### src/rtl/hazard_pkg.sv
// ---------------------------------------------------------------------------
// hazard_pkg
// Shared types for the pipeline hazard controller.
//   fwdSel_t   : E-stage operand source select (register file, W result,
//                M result). The encodings are visible on forwardAE/forwardBE.
//   memState_t : state of the data-memory wait sequencer.
//   MEM_CNT_W  : width of the memory wait down-counter.
// ---------------------------------------------------------------------------
package hazard_pkg;

  typedef enum logic [1:0] {
    FWD_RF = 2'b00,
    FWD_W  = 2'b01,
    FWD_M  = 2'b10
  } fwdSel_t;

  typedef enum logic {
    IDLE = 1'b0,
    WAIT = 1'b1
  } memState_t;

  localparam int MEM_CNT_W = 3;

endpackage

### src/rtl/hazard_ctrl_if.sv
// ---------------------------------------------------------------------------
// hazard_ctrl_if
// Pipeline-side signal bundle of the hazard controller.
//   master : the pipeline. Drives stage register addresses and control bits,
//            receives stall, flush and forward controls.
//   slave  : the hazard controller.
// Parameter REG_AW : register address width.
// ---------------------------------------------------------------------------
interface hazard_ctrl_if #(
  parameter int REG_AW = 5
);

  // Decode stage
  logic [REG_AW-1:0] rs1D;
  logic [REG_AW-1:0] rs2D;
  logic              useRs1D;
  logic              useRs2D;
  // Execute stage
  logic [REG_AW-1:0] rs1E;
  logic [REG_AW-1:0] rs2E;
  logic [REG_AW-1:0] rdE;
  logic              regWriteE;
  logic              isLoadE;
  logic              PCSrcE;
  // Memory stage
  logic [REG_AW-1:0] rdM;
  logic              regWriteM;
  logic              memReqM;
  // Writeback stage
  logic [REG_AW-1:0] rdW;
  logic              regWriteW;
  // Controls back to the pipeline
  logic              stallF;
  logic              stallD;
  logic              stallE;
  logic              stallM;
  logic              flushD;
  logic              flushE;
  logic              flushW;
  logic [1:0]        forwardAE;
  logic [1:0]        forwardBE;

  modport master (
    output rs1D, rs2D, useRs1D, useRs2D,
    output rs1E, rs2E, rdE, regWriteE, isLoadE, PCSrcE,
    output rdM, regWriteM, memReqM,
    output rdW, regWriteW,
    input  stallF, stallD, stallE, stallM,
    input  flushD, flushE, flushW,
    input  forwardAE, forwardBE
  );

  modport slave (
    input  rs1D, rs2D, useRs1D, useRs2D,
    input  rs1E, rs2E, rdE, regWriteE, isLoadE, PCSrcE,
    input  rdM, regWriteM, memReqM,
    input  rdW, regWriteW,
    output stallF, stallD, stallE, stallM,
    output flushD, flushE, flushW,
    output forwardAE, forwardBE
  );

endinterface

### src/rtl/sat_counter.sv
// ---------------------------------------------------------------------------
// sat_counter
// Saturating event counter with synchronous clear.
//   clk   : clock, rising edge
//   rst   : asynchronous reset, active low, clears the count
//   inc   : count one event this cycle
//   clr   : zero the count at the next edge; takes priority over inc
//   count : current value, sticks at all-ones
// ---------------------------------------------------------------------------
module sat_counter #(
  parameter int CNT_W = 32
) (
  input  logic             clk,
  input  logic             rst,
  input  logic             inc,
  input  logic             clr,
  output logic [CNT_W-1:0] count
);

  always_ff @(posedge clk or negedge rst) begin
    if (!rst) begin
      count <= '0;
    end else if (clr) begin
      count <= '0;
    end else if (inc && (count != '1)) begin
      count <= count + 1'b1;
    end
  end

endmodule

### src/rtl/hazard_ctrl.sv
// ---------------------------------------------------------------------------
// hazard_ctrl
// Hazard unit for a five-stage pipeline: operand forwarding, load-use and
// RAW stalls, branch flushes, a data-memory wait sequencer and stall/flush
// statistics.
//   clk        : clock, rising edge
//   rst        : asynchronous reset, active low
//   hz         : pipeline bundle (hazard_ctrl_if.slave)
//   clrStats   : synchronous clear of both statistics counters
//   stallCount : cycles with stallF asserted (saturating)
//   flushCount : cycles with flushD asserted (saturating)
// Parameters: REG_AW register address width, MEM_LAT data-memory cycles per
// access (1..8), FWD_EN 1 = forwarding / 0 = stall on RAW, CNT_W counter width.
// ---------------------------------------------------------------------------
module hazard_ctrl
  import hazard_pkg::*;
#(
  parameter int REG_AW  = 5,
  parameter int MEM_LAT = 1,
  parameter int FWD_EN  = 1,
  parameter int CNT_W   = 32
) (
  input  logic             clk,
  input  logic             rst,
  hazard_ctrl_if.slave     hz,
  input  logic             clrStats,
  output logic [CNT_W-1:0] stallCount,
  output logic [CNT_W-1:0] flushCount
);

  // A producer matches a consumer only when it really writes, the source is
  // really read, and the register is not x0.
  function automatic logic regHit(
    input logic [REG_AW-1:0] rs,
    input logic              useRs,
    input logic [REG_AW-1:0] rd,
    input logic              writes
  );
    return useRs && writes && (rd != '0) && (rd == rs);
  endfunction

  // M result is the newer value, so it beats the W result.
  function automatic fwdSel_t fwdSel(input logic [REG_AW-1:0] rs);
    if (regHit(rs, 1'b1, hz.rdM, hz.regWriteM)) begin
      return FWD_M;
    end else if (regHit(rs, 1'b1, hz.rdW, hz.regWriteW)) begin
      return FWD_W;
    end
    return FWD_RF;
  endfunction

  memState_t            state;
  logic [MEM_CNT_W-1:0] cnt;
  // Set after the single stall cycle of a two-cycle access: the M stage still
  // holds that same instruction for one more cycle and must not stall again.
  logic                 holdDone;
  logic                 memStall;
  logic                 loadUse;
  logic                 rawStall;

  // ---------------------------------------------------------------------
  // Memory wait sequencer
  // ---------------------------------------------------------------------
  always_comb begin
    memStall = 1'b0;
    if (MEM_LAT >= 2) begin
      case (state)
        IDLE:    memStall = hz.memReqM && !holdDone;
        WAIT:    memStall = (cnt != '0);
        default: memStall = 1'b0;
      endcase
    end
  end

  always_ff @(posedge clk or negedge rst) begin
    if (!rst) begin
      state    <= IDLE;
      cnt      <= '0;
      holdDone <= 1'b0;
    end else begin
      case (state)
        IDLE: begin
          holdDone <= 1'b0;
          if (memStall) begin
            if (MEM_LAT > 2) begin
              // First stall cycle is spent here; WAIT covers the rest.
              cnt   <= MEM_CNT_W'(MEM_LAT - 2);
              state <= WAIT;
            end else begin
              holdDone <= 1'b1;
            end
          end
        end
        WAIT: begin
          if (cnt != '0) begin
            cnt <= cnt - 1'b1;
          end else begin
            state <= IDLE;
          end
        end
        default: state <= IDLE;
      endcase
    end
  end

  // ---------------------------------------------------------------------
  // Data hazards
  // ---------------------------------------------------------------------
  assign loadUse = regHit(hz.rs1D, hz.useRs1D, hz.rdE, hz.isLoadE)
                || regHit(hz.rs2D, hz.useRs2D, hz.rdE, hz.isLoadE);

  // Without forwarding any in-flight writer of a used source holds decode.
  assign rawStall = (FWD_EN == 0) && (
                      regHit(hz.rs1D, hz.useRs1D, hz.rdE, hz.regWriteE)
                   || regHit(hz.rs2D, hz.useRs2D, hz.rdE, hz.regWriteE)
                   || regHit(hz.rs1D, hz.useRs1D, hz.rdM, hz.regWriteM)
                   || regHit(hz.rs2D, hz.useRs2D, hz.rdM, hz.regWriteM)
                   || regHit(hz.rs1D, hz.useRs1D, hz.rdW, hz.regWriteW)
                   || regHit(hz.rs2D, hz.useRs2D, hz.rdW, hz.regWriteW));

  // ---------------------------------------------------------------------
  // Control outputs: memory wait > taken branch > load-use / RAW.
  // Everything reads 0 while reset is held.
  // ---------------------------------------------------------------------
  always_comb begin
    hz.stallF    = 1'b0;
    hz.stallD    = 1'b0;
    hz.stallE    = 1'b0;
    hz.stallM    = 1'b0;
    hz.flushD    = 1'b0;
    hz.flushE    = 1'b0;
    hz.flushW    = 1'b0;
    hz.forwardAE = FWD_RF;
    hz.forwardBE = FWD_RF;
    if (rst) begin
      if (FWD_EN != 0) begin
        hz.forwardAE = fwdSel(hz.rs1E);
        hz.forwardBE = fwdSel(hz.rs2E);
      end
      if (memStall) begin
        // Whole pipe freezes; W gets a bubble since M produces nothing yet.
        hz.stallF = 1'b1;
        hz.stallD = 1'b1;
        hz.stallE = 1'b1;
        hz.stallM = 1'b1;
        hz.flushW = 1'b1;
      end else if (hz.PCSrcE) begin
        // The wrong-path instruction in D is discarded, so any hazard it
        // raised is moot.
        hz.flushD = 1'b1;
        hz.flushE = 1'b1;
      end else if (loadUse || rawStall) begin
        hz.stallF = 1'b1;
        hz.stallD = 1'b1;
        hz.flushE = 1'b1;
      end
    end
  end

  // ---------------------------------------------------------------------
  // Statistics
  // ---------------------------------------------------------------------
  sat_counter #(.CNT_W(CNT_W)) stallCnt (
    .clk   (clk),
    .rst   (rst),
    .inc   (hz.stallF),
    .clr   (clrStats),
    .count (stallCount)
  );

  sat_counter #(.CNT_W(CNT_W)) flushCnt (
    .clk   (clk),
    .rst   (rst),
    .inc   (hz.flushD),
    .clr   (clrStats),
    .count (flushCount)
  );

endmodule

### src/flat_wrapper.sv
// flat-port wrapper written by rule: the top's interface ports become plain ports
module hazard_ctrl_flat import hazard_pkg::*;
#(
  parameter int REG_AW  = 5,
  parameter int MEM_LAT = 1,
  parameter int FWD_EN  = 1,
  parameter int CNT_W   = 32
)
  (clk, rst, clrStats, stallCount, flushCount, hz_rs1D, hz_rs2D, hz_useRs1D, hz_useRs2D, hz_rs1E, hz_rs2E, hz_rdE, hz_regWriteE, hz_isLoadE, hz_PCSrcE, hz_rdM, hz_regWriteM, hz_memReqM, hz_rdW, hz_regWriteW, hz_stallF, hz_stallD, hz_stallE, hz_stallM, hz_flushD, hz_flushE, hz_flushW, hz_forwardAE, hz_forwardBE);
  hazard_ctrl_if #(.REG_AW(REG_AW)) hz_i ();
  input  logic clk;
  input  logic rst;
  input  logic clrStats;
  output logic [CNT_W-1:0] stallCount;
  output logic [CNT_W-1:0] flushCount;
  input wire logic [$bits(hz_i.rs1D)-1:0] hz_rs1D;
  input wire logic [$bits(hz_i.rs2D)-1:0] hz_rs2D;
  input wire logic [$bits(hz_i.useRs1D)-1:0] hz_useRs1D;
  input wire logic [$bits(hz_i.useRs2D)-1:0] hz_useRs2D;
  input wire logic [$bits(hz_i.rs1E)-1:0] hz_rs1E;
  input wire logic [$bits(hz_i.rs2E)-1:0] hz_rs2E;
  input wire logic [$bits(hz_i.rdE)-1:0] hz_rdE;
  input wire logic [$bits(hz_i.regWriteE)-1:0] hz_regWriteE;
  input wire logic [$bits(hz_i.isLoadE)-1:0] hz_isLoadE;
  input wire logic [$bits(hz_i.PCSrcE)-1:0] hz_PCSrcE;
  input wire logic [$bits(hz_i.rdM)-1:0] hz_rdM;
  input wire logic [$bits(hz_i.regWriteM)-1:0] hz_regWriteM;
  input wire logic [$bits(hz_i.memReqM)-1:0] hz_memReqM;
  input wire logic [$bits(hz_i.rdW)-1:0] hz_rdW;
  input wire logic [$bits(hz_i.regWriteW)-1:0] hz_regWriteW;
  output wire logic [$bits(hz_i.stallF)-1:0] hz_stallF;
  output wire logic [$bits(hz_i.stallD)-1:0] hz_stallD;
  output wire logic [$bits(hz_i.stallE)-1:0] hz_stallE;
  output wire logic [$bits(hz_i.stallM)-1:0] hz_stallM;
  output wire logic [$bits(hz_i.flushD)-1:0] hz_flushD;
  output wire logic [$bits(hz_i.flushE)-1:0] hz_flushE;
  output wire logic [$bits(hz_i.flushW)-1:0] hz_flushW;
  output wire logic [$bits(hz_i.forwardAE)-1:0] hz_forwardAE;
  output wire logic [$bits(hz_i.forwardBE)-1:0] hz_forwardBE;
  assign hz_i.rs1D = hz_rs1D;
  assign hz_i.rs2D = hz_rs2D;
  assign hz_i.useRs1D = hz_useRs1D;
  assign hz_i.useRs2D = hz_useRs2D;
  assign hz_i.rs1E = hz_rs1E;
  assign hz_i.rs2E = hz_rs2E;
  assign hz_i.rdE = hz_rdE;
  assign hz_i.regWriteE = hz_regWriteE;
  assign hz_i.isLoadE = hz_isLoadE;
  assign hz_i.PCSrcE = hz_PCSrcE;
  assign hz_i.rdM = hz_rdM;
  assign hz_i.regWriteM = hz_regWriteM;
  assign hz_i.memReqM = hz_memReqM;
  assign hz_i.rdW = hz_rdW;
  assign hz_i.regWriteW = hz_regWriteW;
  assign hz_stallF = hz_i.stallF;
  assign hz_stallD = hz_i.stallD;
  assign hz_stallE = hz_i.stallE;
  assign hz_stallM = hz_i.stallM;
  assign hz_flushD = hz_i.flushD;
  assign hz_flushE = hz_i.flushE;
  assign hz_flushW = hz_i.flushW;
  assign hz_forwardAE = hz_i.forwardAE;
  assign hz_forwardBE = hz_i.forwardBE;
  hazard_ctrl #(.REG_AW(REG_AW), .MEM_LAT(MEM_LAT), .FWD_EN(FWD_EN), .CNT_W(CNT_W)) u_core (.clk(clk), .rst(rst), .hz(hz_i), .clrStats(clrStats), .stallCount(stallCount), .flushCount(flushCount));
endmodule
### config.mk
export PLATFORM = ihp-sg13g2
export DESIGN_NAME = hazard_ctrl_flat
export DESIGN_NICKNAME = d
export VERILOG_FILES = /design/src/rtl/hazard_pkg.sv /design/src/rtl/hazard_ctrl_if.sv /design/src/rtl/sat_counter.sv /design/src/rtl/hazard_ctrl.sv /design/src/flat_wrapper.sv
export SDC_FILE = /design/constraint.sdc
export NUM_CORES = 1
export LEC_CHECK = 0
export BUFFER_PORTS_ARGS = -buffer_cell sg13g2_buf_2
export CORE_MARGIN = 25
export CORE_UTILIZATION = 40
export CTS_CLUSTER_SIZE = 8
export DETAILED_ROUTE_END_ITERATION = 6
export MAX_ROUTING_LAYER = Metal4
export PLACE_DENSITY_LB_ADDON = 0.08
export SYNTH_ARGS = -nofsm -noshare
export SYNTH_HDL_FRONTEND = slang
export SYNTH_SLANG_ARGS = --single-unit
export TNS_END_PERCENT = 1
### constraint.sdc
create_clock -name clk -period 1.2 [get_ports clk]
set_input_delay 0 -clock clk [delete_from_list [all_inputs] [get_ports clk]]
set_output_delay 0 -clock clk [all_outputs]
set_load 0.05 [all_outputs]
Word level (Yosys, flattened, before mapping)
Cells that the tools add are included.
{"block": "word_totals", "reg_bits": 64, "input_bits": 46, "out_inout_bits": 75}
{"block": "op_classes", "n_addsub": 2, "n_eq_ne": 8, "mux": 25, "reduce_logical": 20}
{"cell": "32-bit two-way mux", "n": 4}
{"cell": "32-bit by 1-bit adder with 32-bit output, second input constant", "n": 2}
{"cell": "32-bit inequality test, second input constant", "n": 2}
{"cell": "5-bit equality test", "n": 6}
{"cell": "2-bit two-way mux", "n": 8}
{"cell": "5-bit nonzero test", "n": 3}
{"cell": "1-bit logical AND", "n": 14}
{"cell": "1-bit two-way mux", "n": 13}
{"cell": "2-bit nonzero test", "n": 2}
{"cell": "1-bit logical OR", "n": 1}

Longest topological paths before layout
Gate-level depths: netlist of run 1.
{"block": "logic_depth", "depth_word": 10, "ltp_mapped": 10}

Modules after synthesis
A second synthesis of run 1 with hierarchy kept.
{"block": "hier_totals", "cells_unflattened": 443, "area_unflattened_um2": 7059.8}
{"mod": "sat_counter", "instances": 2, "cells_each": 190, "area_each_um2": 3155.2, "seq_area_each_um2": 1567.6}
{"mod": "hazard_ctrl", "instances": 1, "cells_each": 63, "area_each_um2": 749.3, "seq_area_each_um2": 0.0}

Worst setup path before layout of run 1
Ideal clock, no wire load.
{"block": "synth_path", "path_type": "reg-to-reg", "from": "register u_core.stallCnt.count[22]", "to": "register u_core.stallCnt.count[9]", "t_arrival_ns": 1.450, "slack_ns": -0.376, "stages_incl_launch_ff": 11, "path_buffers": 4, "synth_period_minus_slack_ns": 1.576, "cell_sequence": "dfrbpq_1 buf_4 nand4_1 nor4_2 and3_1 buf_4 or3_1 buf_4 buf_8 or3_2 a21oi_1"}
{"block": "synth_via", "elab_chain_cells": 3}
{"element": "from (decl)", "line": "sat_counter.sv:17", "text": "output logic [CNT_W-1:0] count"}
{"element": "from (signal assigned)", "line": "sat_counter.sv:26", "text": "count <= count + 1'b1;"}
{"element": "32-bit inequality test", "line": "sat_counter.sv:25", "text": "end else if (inc && (count != '1)) begin"}
{"element": "1-bit logical AND", "line": "sat_counter.sv:25"}
{"element": "2-bit nonzero test (no line)"}
Every way passes these cells.
A chain may end at the register's enable or synchronous reset.

Final worst setup path of run 1
{"block": "layout_path", "from": "register u_core.stallCnt.count[14]", "to": "register u_core.stallCnt.count[23]"}
{"block": "layout_via", "elab_chain_cells": 3, "word_cells_on_any_way": 6}
{"element": "32-bit by 1-bit adder with 32-bit output or 32-bit inequality test (tied branches)", "line": "sat_counter.sv:26, sat_counter.sv:25"}
{"element": "32-bit two-way mux or 1-bit logical AND (tied branches)", "line": "sat_counter.sv:25"}
{"element": "32-bit two-way mux or 2-bit nonzero test (tied branches)"}
Several ways; a longest one is shown, not always the timed one. The select of a mux whose other input is x is not followed.

==> results of run 1 <==
-- registers in the layout, indices dropped and copies added, names as in the netlist --
register and flops:
u_core.stallCnt.count 32, u_core.flushCnt.count 32
-- Yosys cell counts, drive strengths merged --
cell type	n	area (um^2)
nor3	20	203
a21oi	10	90.7
nand2	17	127
xor2	34	494
nor2	73	530
nor2b	15	136
o21ai	8	72.6
or3	6	79.8
inv	17	92.5
a22oi	1	10.8
or2	2	18.1
and4	8	116
dfrbpq	64	3140
nand4	18	196
nand3b	3	38.1
xnor2	35	508
tielo	1	7.26
or4	7	102
and3	7	88.9
mux2	13	236
nand2b	3	27.2
nand3	25	227
and2	7	63.5
nor4	19	240
a21o	2	25.4
buf	26	245
-- cell families (layout without fill, tap and decap cells) --
| family | Yosys count | in the layout | share of synthesized area |
|---|---|---|---|
| buffers and inverters | 43 | 302 | 0.0475 |
| AO/OA/AOI/OAI | 21 | 21 | 0.0281 |
| AND/OR/NAND/NOR | 230 | 230 | 0.308 |
| other | 1 | 3 | 0.00102 |
| flip-flops | 64 | 64 | 0.441 |
| XOR/XNOR | 69 | 69 | 0.141 |
| multiplexers | 13 | 13 | 0.0332 |
-- through the flow --
| step | instances | area [um^2] | setup slack, ps |
|---|---|---|---|
| floorplan | 443 | 7240 | -205 |
| global placement | 671 | 9080 | -175 |
| detailed placement | 671 | 9080 | -181 |
| CTS | 701 | 9620 | -193 |
| global route | 702 | 9740 | -293 |
| finish | 702 | 9740 | -145 |
-- cells in the final DEF (no fill, tap or decap), types with 17 or more instances in the layout --
cell / synthesis / layout
buf_1: 18 / 131
buf_2: 2 / 128
buf_8: 1 / 18
dfrbpq_1: 64 / 21
dfrbpq_2: 0 / 43
inv_1: 17 / 17
nand3_1: 25 / 25
nand4_1: 18 / 18
nor2_1: 73 / 68
xnor2_1: 35 / 35
xor2_1: 34 / 34
-- critical path, stage by stage, from the launching register on --
cell      delay (ps)
dfrbpq_2         180
nand4_1          180
nor3_2           170
nand4_1          150
nor3_2           210
buf_1            140
nand2_1           70
mux2_1           140
-- what timing repair did --
item / 4_1_cts / 5_1_grt
hold buffers: 1 / 0
gates resized for setup: 8 / 23
hold endpoints to repair: 2 / 0
setup buffers: 0 / 1
setup endpoints to repair: 48 / 64
pin swaps: 8 / 12
-- power by group through the flow --
stage          clock (mW)  sequential, mW  combinational [mW]
6_report             1.76            2.90               0.264
5_1_grt              1.90            2.89               0.292
4_1_cts              1.81            2.89               0.265
3_5_place_dp            0            2.93               0.262
3_3_place_gp            0            2.93               0.255
2_1_floorplan           0            2.94               0.114
-- per-layer routing --
| metal | share of wire | wire length [um] | vias up |
|---|---|---|---|
| Metal2 | 0.53 | 9140 | 1608 |
| Metal1 | - | - | 2072 |
| Metal5 | 0 | 0 | - |
| Metal4 | 0.0068 | 116 | 0 |
| Metal3 | 0.46 | 7850 | 36 |
-- path summary, 6_finish.rpt --
| path | to | cells past startpoint | slack (ps) | from |
|---|---|---|---|---|
| max reg2reg | u_core.stallCnt.count[23] | 7 | -150 | u_core.stallCnt.count[14] |
| max | u_core.stallCnt.count[23] | 7 | -150 | u_core.stallCnt.count[14] |
| min in group clk | u_core.flushCnt.count[5] | 7 | 160 | hz_PCSrcE |
| min reg2reg | u_core.flushCnt.count[31] | 2 | 320 | u_core.flushCnt.count[31] |
| min | u_core.flushCnt.count[2] | 2 | 80 | rst |
| max in group asynchronous | u_core.flushCnt.count[11] | 5 | 400 | rst |
-- area by class of cell --
| cell class | instances | area (um^2) | share of cell area |
|---|---|---|---|
| Timing Repair Buffer | 256 | 2180 | 0.223 |
| Clock buffer | 29 | 479 | 0.0492 |
| Tie cell | 3 | 21.8 | 0.00224 |
| Multi-Input combinational cell | 333 | 3760 | 0.386 |
| Inverter | 17 | 92.5 | 0.00950 |
| Sequential cell | 64 | 3210 | 0.330 |
==> results.py, run 1 <==
metrics = {
    "hold_path": {
        "hp-class": "input port to async pin",
    },
    "pwr": {
        "p_leak_nw": 501,
        "clockPowerShare": 0.358,
        "total_power_mw": 4.92,
        "intPower_mw": 4.12,
        "switching_share": 0.163,
        "pwr-share-comb": 0.054,
        "peakVddDrop_v": 0.00536,
        "powerDensity_nw_per_um2": 505,
        "seqPwrFrac": 0.589,
        "p_switching_mw": 0.800,
    },
    "critical_path": {
        "required_ps": 1420,
        "worstSetupEndpointType": "flop",
        "critical_path_class": "flop to flop",
        "crit_path_start_kind": "flop",
        "cp_max_fo": 6,
        "arrival_ps": 1560,
    },
    "cts": {
        "cts_tree": "done",
        "cts_inserted_buffers": 17,
        "clk_latency_ps": 340,
        "root_buffer": "buf_4",
        "htreeDepth": 4,
        "clk_pin_slew_ps": 30,
        "clockBufferDepth": 2,
        "clock-sinks": 64,
    },
    "finish": {
        "final_core_util": 0.572,
        "nNetsFinal": 738,
        "fillerInstances": 986,
        "area_growth_pct": 37.0,
        "layout-drive-gt1-share": 0.322,
        "antenna_cells": 0,
    },
    "timing": {
        "tightest_slew_ps": 258,
        "hold_slack_ps": 83.1,
        "fmax_mhz": 743,
        "slew_headroom": 0.897,
        "finalSetupTns_ps": -3410,
        "slew_viol_final": 0,
        "fin_ws_ps": -145,
        "hold_violations": 0,
        "fin_crit_ps": 1350,
        "drv_fanout": 1,
        "setup_viol": 43,
        "rsz0062_at_grt": "yes",
        "skew_ps": 4.44,
        "period_share": 1.12,
    },
    "route": {
        "vias": 3716,
        "drt-total-wl_um": 17100,
        "drt_iter0_markers": 111,
        "routedWlPerCell_um": 24.4,
        "drc_errors": 0,
        "vias_per_cell": 5.29,
        "ant_nets": 0,
        "drt_pass1_iterations": 4,
    },
    "global_route": {
        "grt_pass1_wl_um": 27000,
        "grt_start_max_net_pins": 17,
        "busiest_layer": "Metal2",
        "grt-ovfl-total": 0,
        "grtUsagemetal3": 0.118,
        "track_usage": 0.0976,
        "use_metal2": 0.168,
        "grt_pass1_vias": 4181,
        "antenna_found_initial": 0,
        "grt_use_metal4": 0,
    },
    "floorplanning": {
        "die_y_um": 183,
        "start_util": 0.418,
        "die_w_um": 183,
        "pin_count": 121,
        "core_um2": 17000,
        "die_area_um2": 33600,
        "nWellTaps": 0,
        "rows": 34,
    },
    "place": {
        "gp_congestion": 0.735,
        "portBuffers": 115,
        "dpl.hpwl_um": 14000,
    },
    "status": {
        "violations": "fanout limit, setup timing",
        "status": "complete, but fails checks",
    },
    "yosys": {
        "seq_area_frac_synth": 0.441,
        "ys_seq_elements": 64,
        "ys_types": 33,
        "synth_area_um2": 7110,
        "syn_avg_cell_area_um2": 16.1,
        "synth-warning-count": 1,
        "synthCells": 441,
    },
    "flow_run": {
        "drv_cap": 0,
    },
}
Power figures use the tool's default switching activity.
==> run 2: changes to the inputs <==
clock period = 1.6 ns   (was 1.2 ns; I/O delays follow)
==> run 2 against run 1 <==
  * The run ends with fanout limit unresolved
  * Final cell count shrank 15%
  * Clock power shrank 32%
  * Via count shrank 9.1%
  * Sequential power shrank 25%
  * Sequential cell count is the same
  * Die area is the same
  * Critical path depth shrank 1
  * Critical endpoint is now u_core.stallCnt.count[25]
  * Largest cell class unchanged
  * Largest power group unchanged
==> results.py, run 2 (synthesized netlist as in run 1, its figures left out) <==
metrics = {
    "status": {
        "status": "complete, but fails checks",
        "violations": "fanout limit",
    },
    "timing": {
        "tightest_slew_ps": 314,
        "slew_viol_final": 0,
        "skew_ps": 12.2,
        "rsz0062_at_grt": "no",
        "drv_fanout": 1,
        "period_share": 0.935,
        "fin_crit_ps": 1500,
        "fmax_mhz": 668,
        "hold_slack_ps": 74.4,
        "finalSetupTns_ps": 0,
        "setup_viol": 0,
        "hold_violations": 0,
        "slew_headroom": 0.875,
    },
    "critical_path": {
        "required_ps": 1810,
        "reg2reg_from": "u_core.stallCnt.count[1]",
        "critical_path_class": "flop to flop",
        "cp-startpoint": "u_core.stallCnt.count[1]",
        "rr_worst_depth": 6,
        "crit_family": "simple AND/OR/NAND/NOR gates",
        "slowest_stage": "nor3_1",
        "worstSetupEndpointType": "flop",
        "cp_common_cell": "nand4_1",
        "critPathMaxStageDelay_ps": 240,
        "cp_max_fo": 7,
        "cp_num_buf_inv": 0,
        "critical_path.cell_chain": "nand3_1 -> nor3_1 -> nand4_1 -> nor3_2 -> nand4_1 -> mux2_1",
        "crit_path_start_kind": "flop",
        "arrival_ps": 1710,
        "worst-path-stages": 6,
    },
    "pwr": {
        "seqPwrFrac": 0.611,
        "clockPowerShare": 0.335,
        "p_switching_mw": 0.553,
        "powerDensity_nw_per_um2": 408,
        "switching_share": 0.156,
        "pwr-share-comb": 0.053,
        "intPower_mw": 3.00,
        "peakVddDrop_v": 0.00888,
        "total_power_mw": 3.55,
        "p_leak_nw": 552,
    },
    "global_route": {
        "grt_start_max_net_pins": 17,
        "grt_pass1_wl_um": 24500,
        "track_usage": 0.0902,
        "grt_pass1_vias": 3609,
        "grt-ovfl-total": 0,
        "antenna_found_initial": 0,
    },
    "cts": {
        "root_buffer": "buf_4",
        "cts_inserted_buffers": 17,
        "cts_tree": "done",
        "clk_pin_slew_ps": 30,
        "clk_latency_ps": 340,
        "clockBufferDepth": 2,
        "htreeDepth": 4,
        "clock-sinks": 64,
    },
    "hold_path": {
        "hold_depth": 5,
        "hold_start": "hz_PCSrcE",
        "hp-class": "input port to flop",
    },
    "route": {
        "vias_per_cell": 5.65,
        "vias": 3376,
        "drt_pass1_iterations": 4,
        "wl_metal4_um": 54,
        "ant_nets": 0,
        "route.metal3.wl_um": 7490,
        "routedWlPerCell_um": 26.8,
        "wl_metal2_um": 8490,
        "drt-total-wl_um": 16000,
        "drt_iter0_markers": 116,
        "drc_errors": 0,
    },
    "floorplanning": {
        "pin_count": 121,
        "rows": 34,
        "die_w_um": 183,
        "core_um2": 17000,
        "die_y_um": 183,
        "nWellTaps": 0,
        "start_util": 0.418,
        "die_area_um2": 33600,
    },
    "finish": {
        "layout-drive-gt1-share": 0.244,
        "nNetsFinal": 646,
        "final_cell_mix": "buf_2 (119), nor2_1 (73), dfrbpq_1 (64)",
        "final_common_cell": "buf_2",
        "top_regs": "u_core.flushCnt.count: 32 flops, u_core.stallCnt.count: 32 flops",
        "final_core_util": 0.511,
        "area_growth_pct": 22.3,
        "antenna_cells": 0,
    },
    "place": {
        "portBuffers": 115,
        "gp_congestion": 0.742,
        "dpl.hpwl_um": 13300,
    },
    "flow_run": {
        "drv_cap": 0,
    },
}
## run 2: cell types whose count changed in the layout (fill, tap and decap cells not counted), sizes merged
cell	delta
dlygate4sd3	+1
buf	-105
## run 2: worst paths after layout
check | slack, ps | to
worst max register to register | 100 | u_core.stallCnt.count[25]
min in group asynchronous | 280 | u_core.flushCnt.count[1]
worst min register to register | 310 | u_core.flushCnt.count[8]
worst max-delay path | 100 | u_core.stallCnt.count[25]
worst min-delay path | 70 | u_core.flushCnt.count[1]
max in group asynchronous | 270 | u_core.flushCnt.count[18]
## run 2: metal layers
metal	part of all wire	GRT usage	vias up
Metal1	-	-	1865
Metal3	0.47	0.109	18
Metal5	0	-	-
Metal2	0.53	0.156	1493
Metal4	0.0034	0	0
## run 2: final cells by class
class | instances | area (um^2)
Sequential cell | 64 | 3140
Clock buffer | 17 | 392
Tie cell | 3 | 21.8
Fill cell | 1035 | 8330
Inverter | 17 | 92.5
Timing Repair Buffer | 164 | 1420
Multi-Input combinational cell | 333 | 3630
## run 2: power groups by stage
stage | Sequential (mW) | Clock [mW] | Combinational, mW
floorplan | 2.20 | 0 | 0.0857
global placement | 2.19 | 0 | 0.184
detailed placement | 2.19 | 0 | 0.188
CTS | 2.17 | 1.21 | 0.191
global route | 2.17 | 1.28 | 0.209
finish | 2.17 | 1.19 | 0.190
## run 2: tightest hold or removal path: cells and delay by family
family | cells | cell delay, ps
XOR/XNOR | 1 | 70
AND/OR/NAND/NOR | 3 | 230
buffers and inverters | 1 | 70
## run 2: repair_timing
action,CTS,global route
hold buffers,2,0
gates resized for setup,0,2
endpoints found under the setup margin,0,10
setup buffers,0,0
endpoints found under the hold margin,8,0
## run 2: through the flow
stage	instance area, um^2	worst slack (ps)	std cells
floorplan	7120	23.9	443
global placement	8270	122	579
detailed placement	8270	102	579
CTS	8690	95.2	598
global route	8700	1.10	598
finish	8700	103	598
==> run 3: changes to the inputs <==
==> constraint.sdc (replaced) <==
create_clock -name clk -period 1.6 [get_ports clk]
set_input_delay 0.32 -clock clk [delete_from_list [all_inputs] [get_ports clk]]
set_output_delay 0.32 -clock clk [all_outputs]
set_load 0.05 [all_outputs]
==> run 3 against run 2 <==
  * The flow still finishes with violations (fanout limit)
  * Combinational power barely moved
  * Clock skew fell by 5.9 ps
  * Routed wire length up 2.2%
  * Sequential power is essentially flat
  * Final cell count up 2.2%
  * Utilization increased by 0.95 points
  * Non-clock buffer count rose by 13
  * Critical path depth rose by 3
  * Via count is 2.9% higher
  * Sequential share of layout area is 0.66 points lower
  * Die area did not move
  * Critical endpoint is now hz_flushE
==> results.py, run 3 (synthesized netlist as in run 1, its figures left out) <==
metrics = {
    "route": {
        "drt_iter0_markers": 186,
        "vias_per_cell": 5.68,
        "vias": 3473,
        "ant_nets": 0,
        "route.metal3.wl_um": 7580,
        "drt-total-wl_um": 16400,
        "routedWlPerCell_um": 26.8,
        "drc_errors": 0,
        "wl_metal4_um": 82,
        "wl_metal2_um": 8720,
        "top_layer_used": "Metal4",
        "drt_pass1_iterations": 4,
    },
    "cts": {
        "htreeDepth": 4,
        "cts_inserted_buffers": 17,
        "clk_pin_slew_ps": 30,
        "clk_latency_ps": 330,
        "clock-sinks": 64,
        "cts_tree": "done",
        "clockBufferDepth": 2,
        "root_buffer": "buf_4",
    },
    "place": {
        "portBuffers": 115,
        "gp_congestion": 0.736,
        "pre_cts_ws_ps": -105,
        "dpl.hpwl_um": 13400,
    },
    "finish": {
        "final_common_cell": "buf_2",
        "fillerInstances": 1003,
        "area_growth_pct": 24.6,
        "antenna_cells": 0,
        "layout-drive-gt1-share": 0.250,
        "nNetsFinal": 659,
        "final_cell_mix": "buf_2 (119), nor2_1 (73), dfrbpq_1 (64)",
        "top_regs": "u_core.flushCnt.count: 32 flops, u_core.stallCnt.count: 32 flops",
    },
    "timing": {
        "fin_ws_ps": 82.3,
        "slew_headroom": 0.898,
        "hold_violations": 0,
        "slew_viol_final": 0,
        "setup_viol": 0,
        "skew_ps": 6.30,
        "tightest_slew_ps": 256,
        "fin_crit_ps": 1520,
        "period_share": 0.949,
        "fmax_mhz": 659,
        "rsz0062_at_grt": "yes",
        "drv_fanout": 1,
    },
    "floorplanning": {
        "nWellTaps": 0,
        "die_w_um": 183,
        "start_util": 0.418,
        "rows": 34,
        "pin_count": 121,
        "die_y_um": 183,
        "die_area_um2": 33600,
        "core_um2": 17000,
    },
    "status": {
        "violations": "fanout limit",
        "status": "complete, but fails checks",
    },
    "critical_path": {
        "reg2reg_from": "u_core.stallCnt.count[1]",
        "cp_max_fo": 7,
        "critPathMaxStageDelay_ps": 160,
        "slowest_stage": "nor4_2",
        "cp_common_cell": "buf_2",
        "arrival_ps": 1200,
        "cp_num_buf_inv": 4,
        "crit_family": "buffers and inverters",
        "r2r_end": "u_core.stallCnt.count[20]",
        "required_ps": 1280,
        "worstSetupEndpointType": "output pin",
        "r2r_setup_slack_ps": 150,
        "rr_worst_depth": 7,
        "crit_path_start_kind": "input port",
        "critical_path_class": "input port to output pin",
        "critical_path.cell_chain": "buf_2 -> xor2_1 -> nor4_2 -> a22oi_1 -> buf_4 -> nor2_1 -> o21ai_1 -> inv_1 -> buf_2",
    },
    "global_route": {
        "grt-ovfl-total": 0,
        "grt_pass1_vias": 3777,
        "grt_start_max_net_pins": 17,
        "grt_pass1_wl_um": 25600,
        "track_usage": 0.0929,
        "antenna_found_initial": 0,
    },
    "hold_path": {
        "min_to": "u_core.stallCnt.count[11]",
        "hp-class": "input port to flop",
        "hold_start": "clrStats",
        "hold_depth": 2,
    },
    "pwr": {
        "p_leak_nw": 549,
        "powerDensity_nw_per_um2": 402,
        "peakVddDrop_v": 0.00618,
        "total_power_mw": 3.56,
    },
    "flow_run": {
        "drv_cap": 0,
    },
}
[run 3: changes by cell type in the layout (fill, tap and decap cells not counted), moves of 2 or more]
cell,previous run,this run
buf_4,1,3
buf_1,43,53
nor4_1,16,14
dlygate4sd3_1,2,0
buf_8,16,19
nor4_2,3,5
[run 3: worst reg2reg max path: cells and delay by family (launching register included)]
family        cells  stage delay (ps)
buf+inv           1              120
flops             1              240
mux               1              160
simple gates      5              820
[run 3: worst max-delay path by stage]
stage / slack, ps / endpoint / depth (start not counted) / from
after detailed placement: -100 / u_core.stallCnt.count[10] / 9 / hz_rdE[3]
final: 80 / hz_flushE / 9 / hz_rdE[3]
after global placement: -30 / u_core.stallCnt.count[10] / 9 / hz_rdE[3]
after floorplan: -120 / hz_forwardBE[0] / 4 / hz_rdM[1]
after global routing: -30 / u_core.stallCnt.count[28] / 7 / u_core.stallCnt.count[7]
after CTS: 7 / hz_flushE / 9 / hz_rdE[3]
[run 3: metal layers]
layer   global-route usage  up-vias
Metal5                   -        -
Metal1                   -     1891
Metal2               0.160     1559
Metal4                   0        0
Metal3               0.113       23
[run 3: repair_timing]
action / 4_1_cts / 5_1_grt
setup buffers: 0 / 2
hold buffers: 0 / 0
endpoints found under the setup margin: 0 / 12
resized for setup: 0 / 3
[run 3: report_power, final]
part           switching, mW  internal [mW]
clock                  0.447          0.751
combinational          0.113         0.0784
sequential           0.00317           2.17
total                  0.563           3.00
[run 3: through the flow]
step	TNS, ps	util	instance area [um^2]	instances	hold slack (ps)
after global placement	-69.5	0.495	8430	592	308
final	0	0.520	8860	611	161
after detailed placement	-593	0.495	8430	592	323
after global routing	-65.1	0.520	8860	611	151
after floorplan	-128	-	7140	443	417
after CTS	0	0.518	8820	609	152
[run 3: area by class of cell]
cell class / count / area, um^2 / share of cell area
clock buffers: 17 / 392 / 0.0442
inverters: 17 / 94.3 / 0.0107
multi-input cells: 333 / 3650 / 0.412
flip-flops and latches: 64 / 3140 / 0.354
tie cells: 3 / 21.8 / 0.00246
repair buffers: 177 / 1560 / 0.177
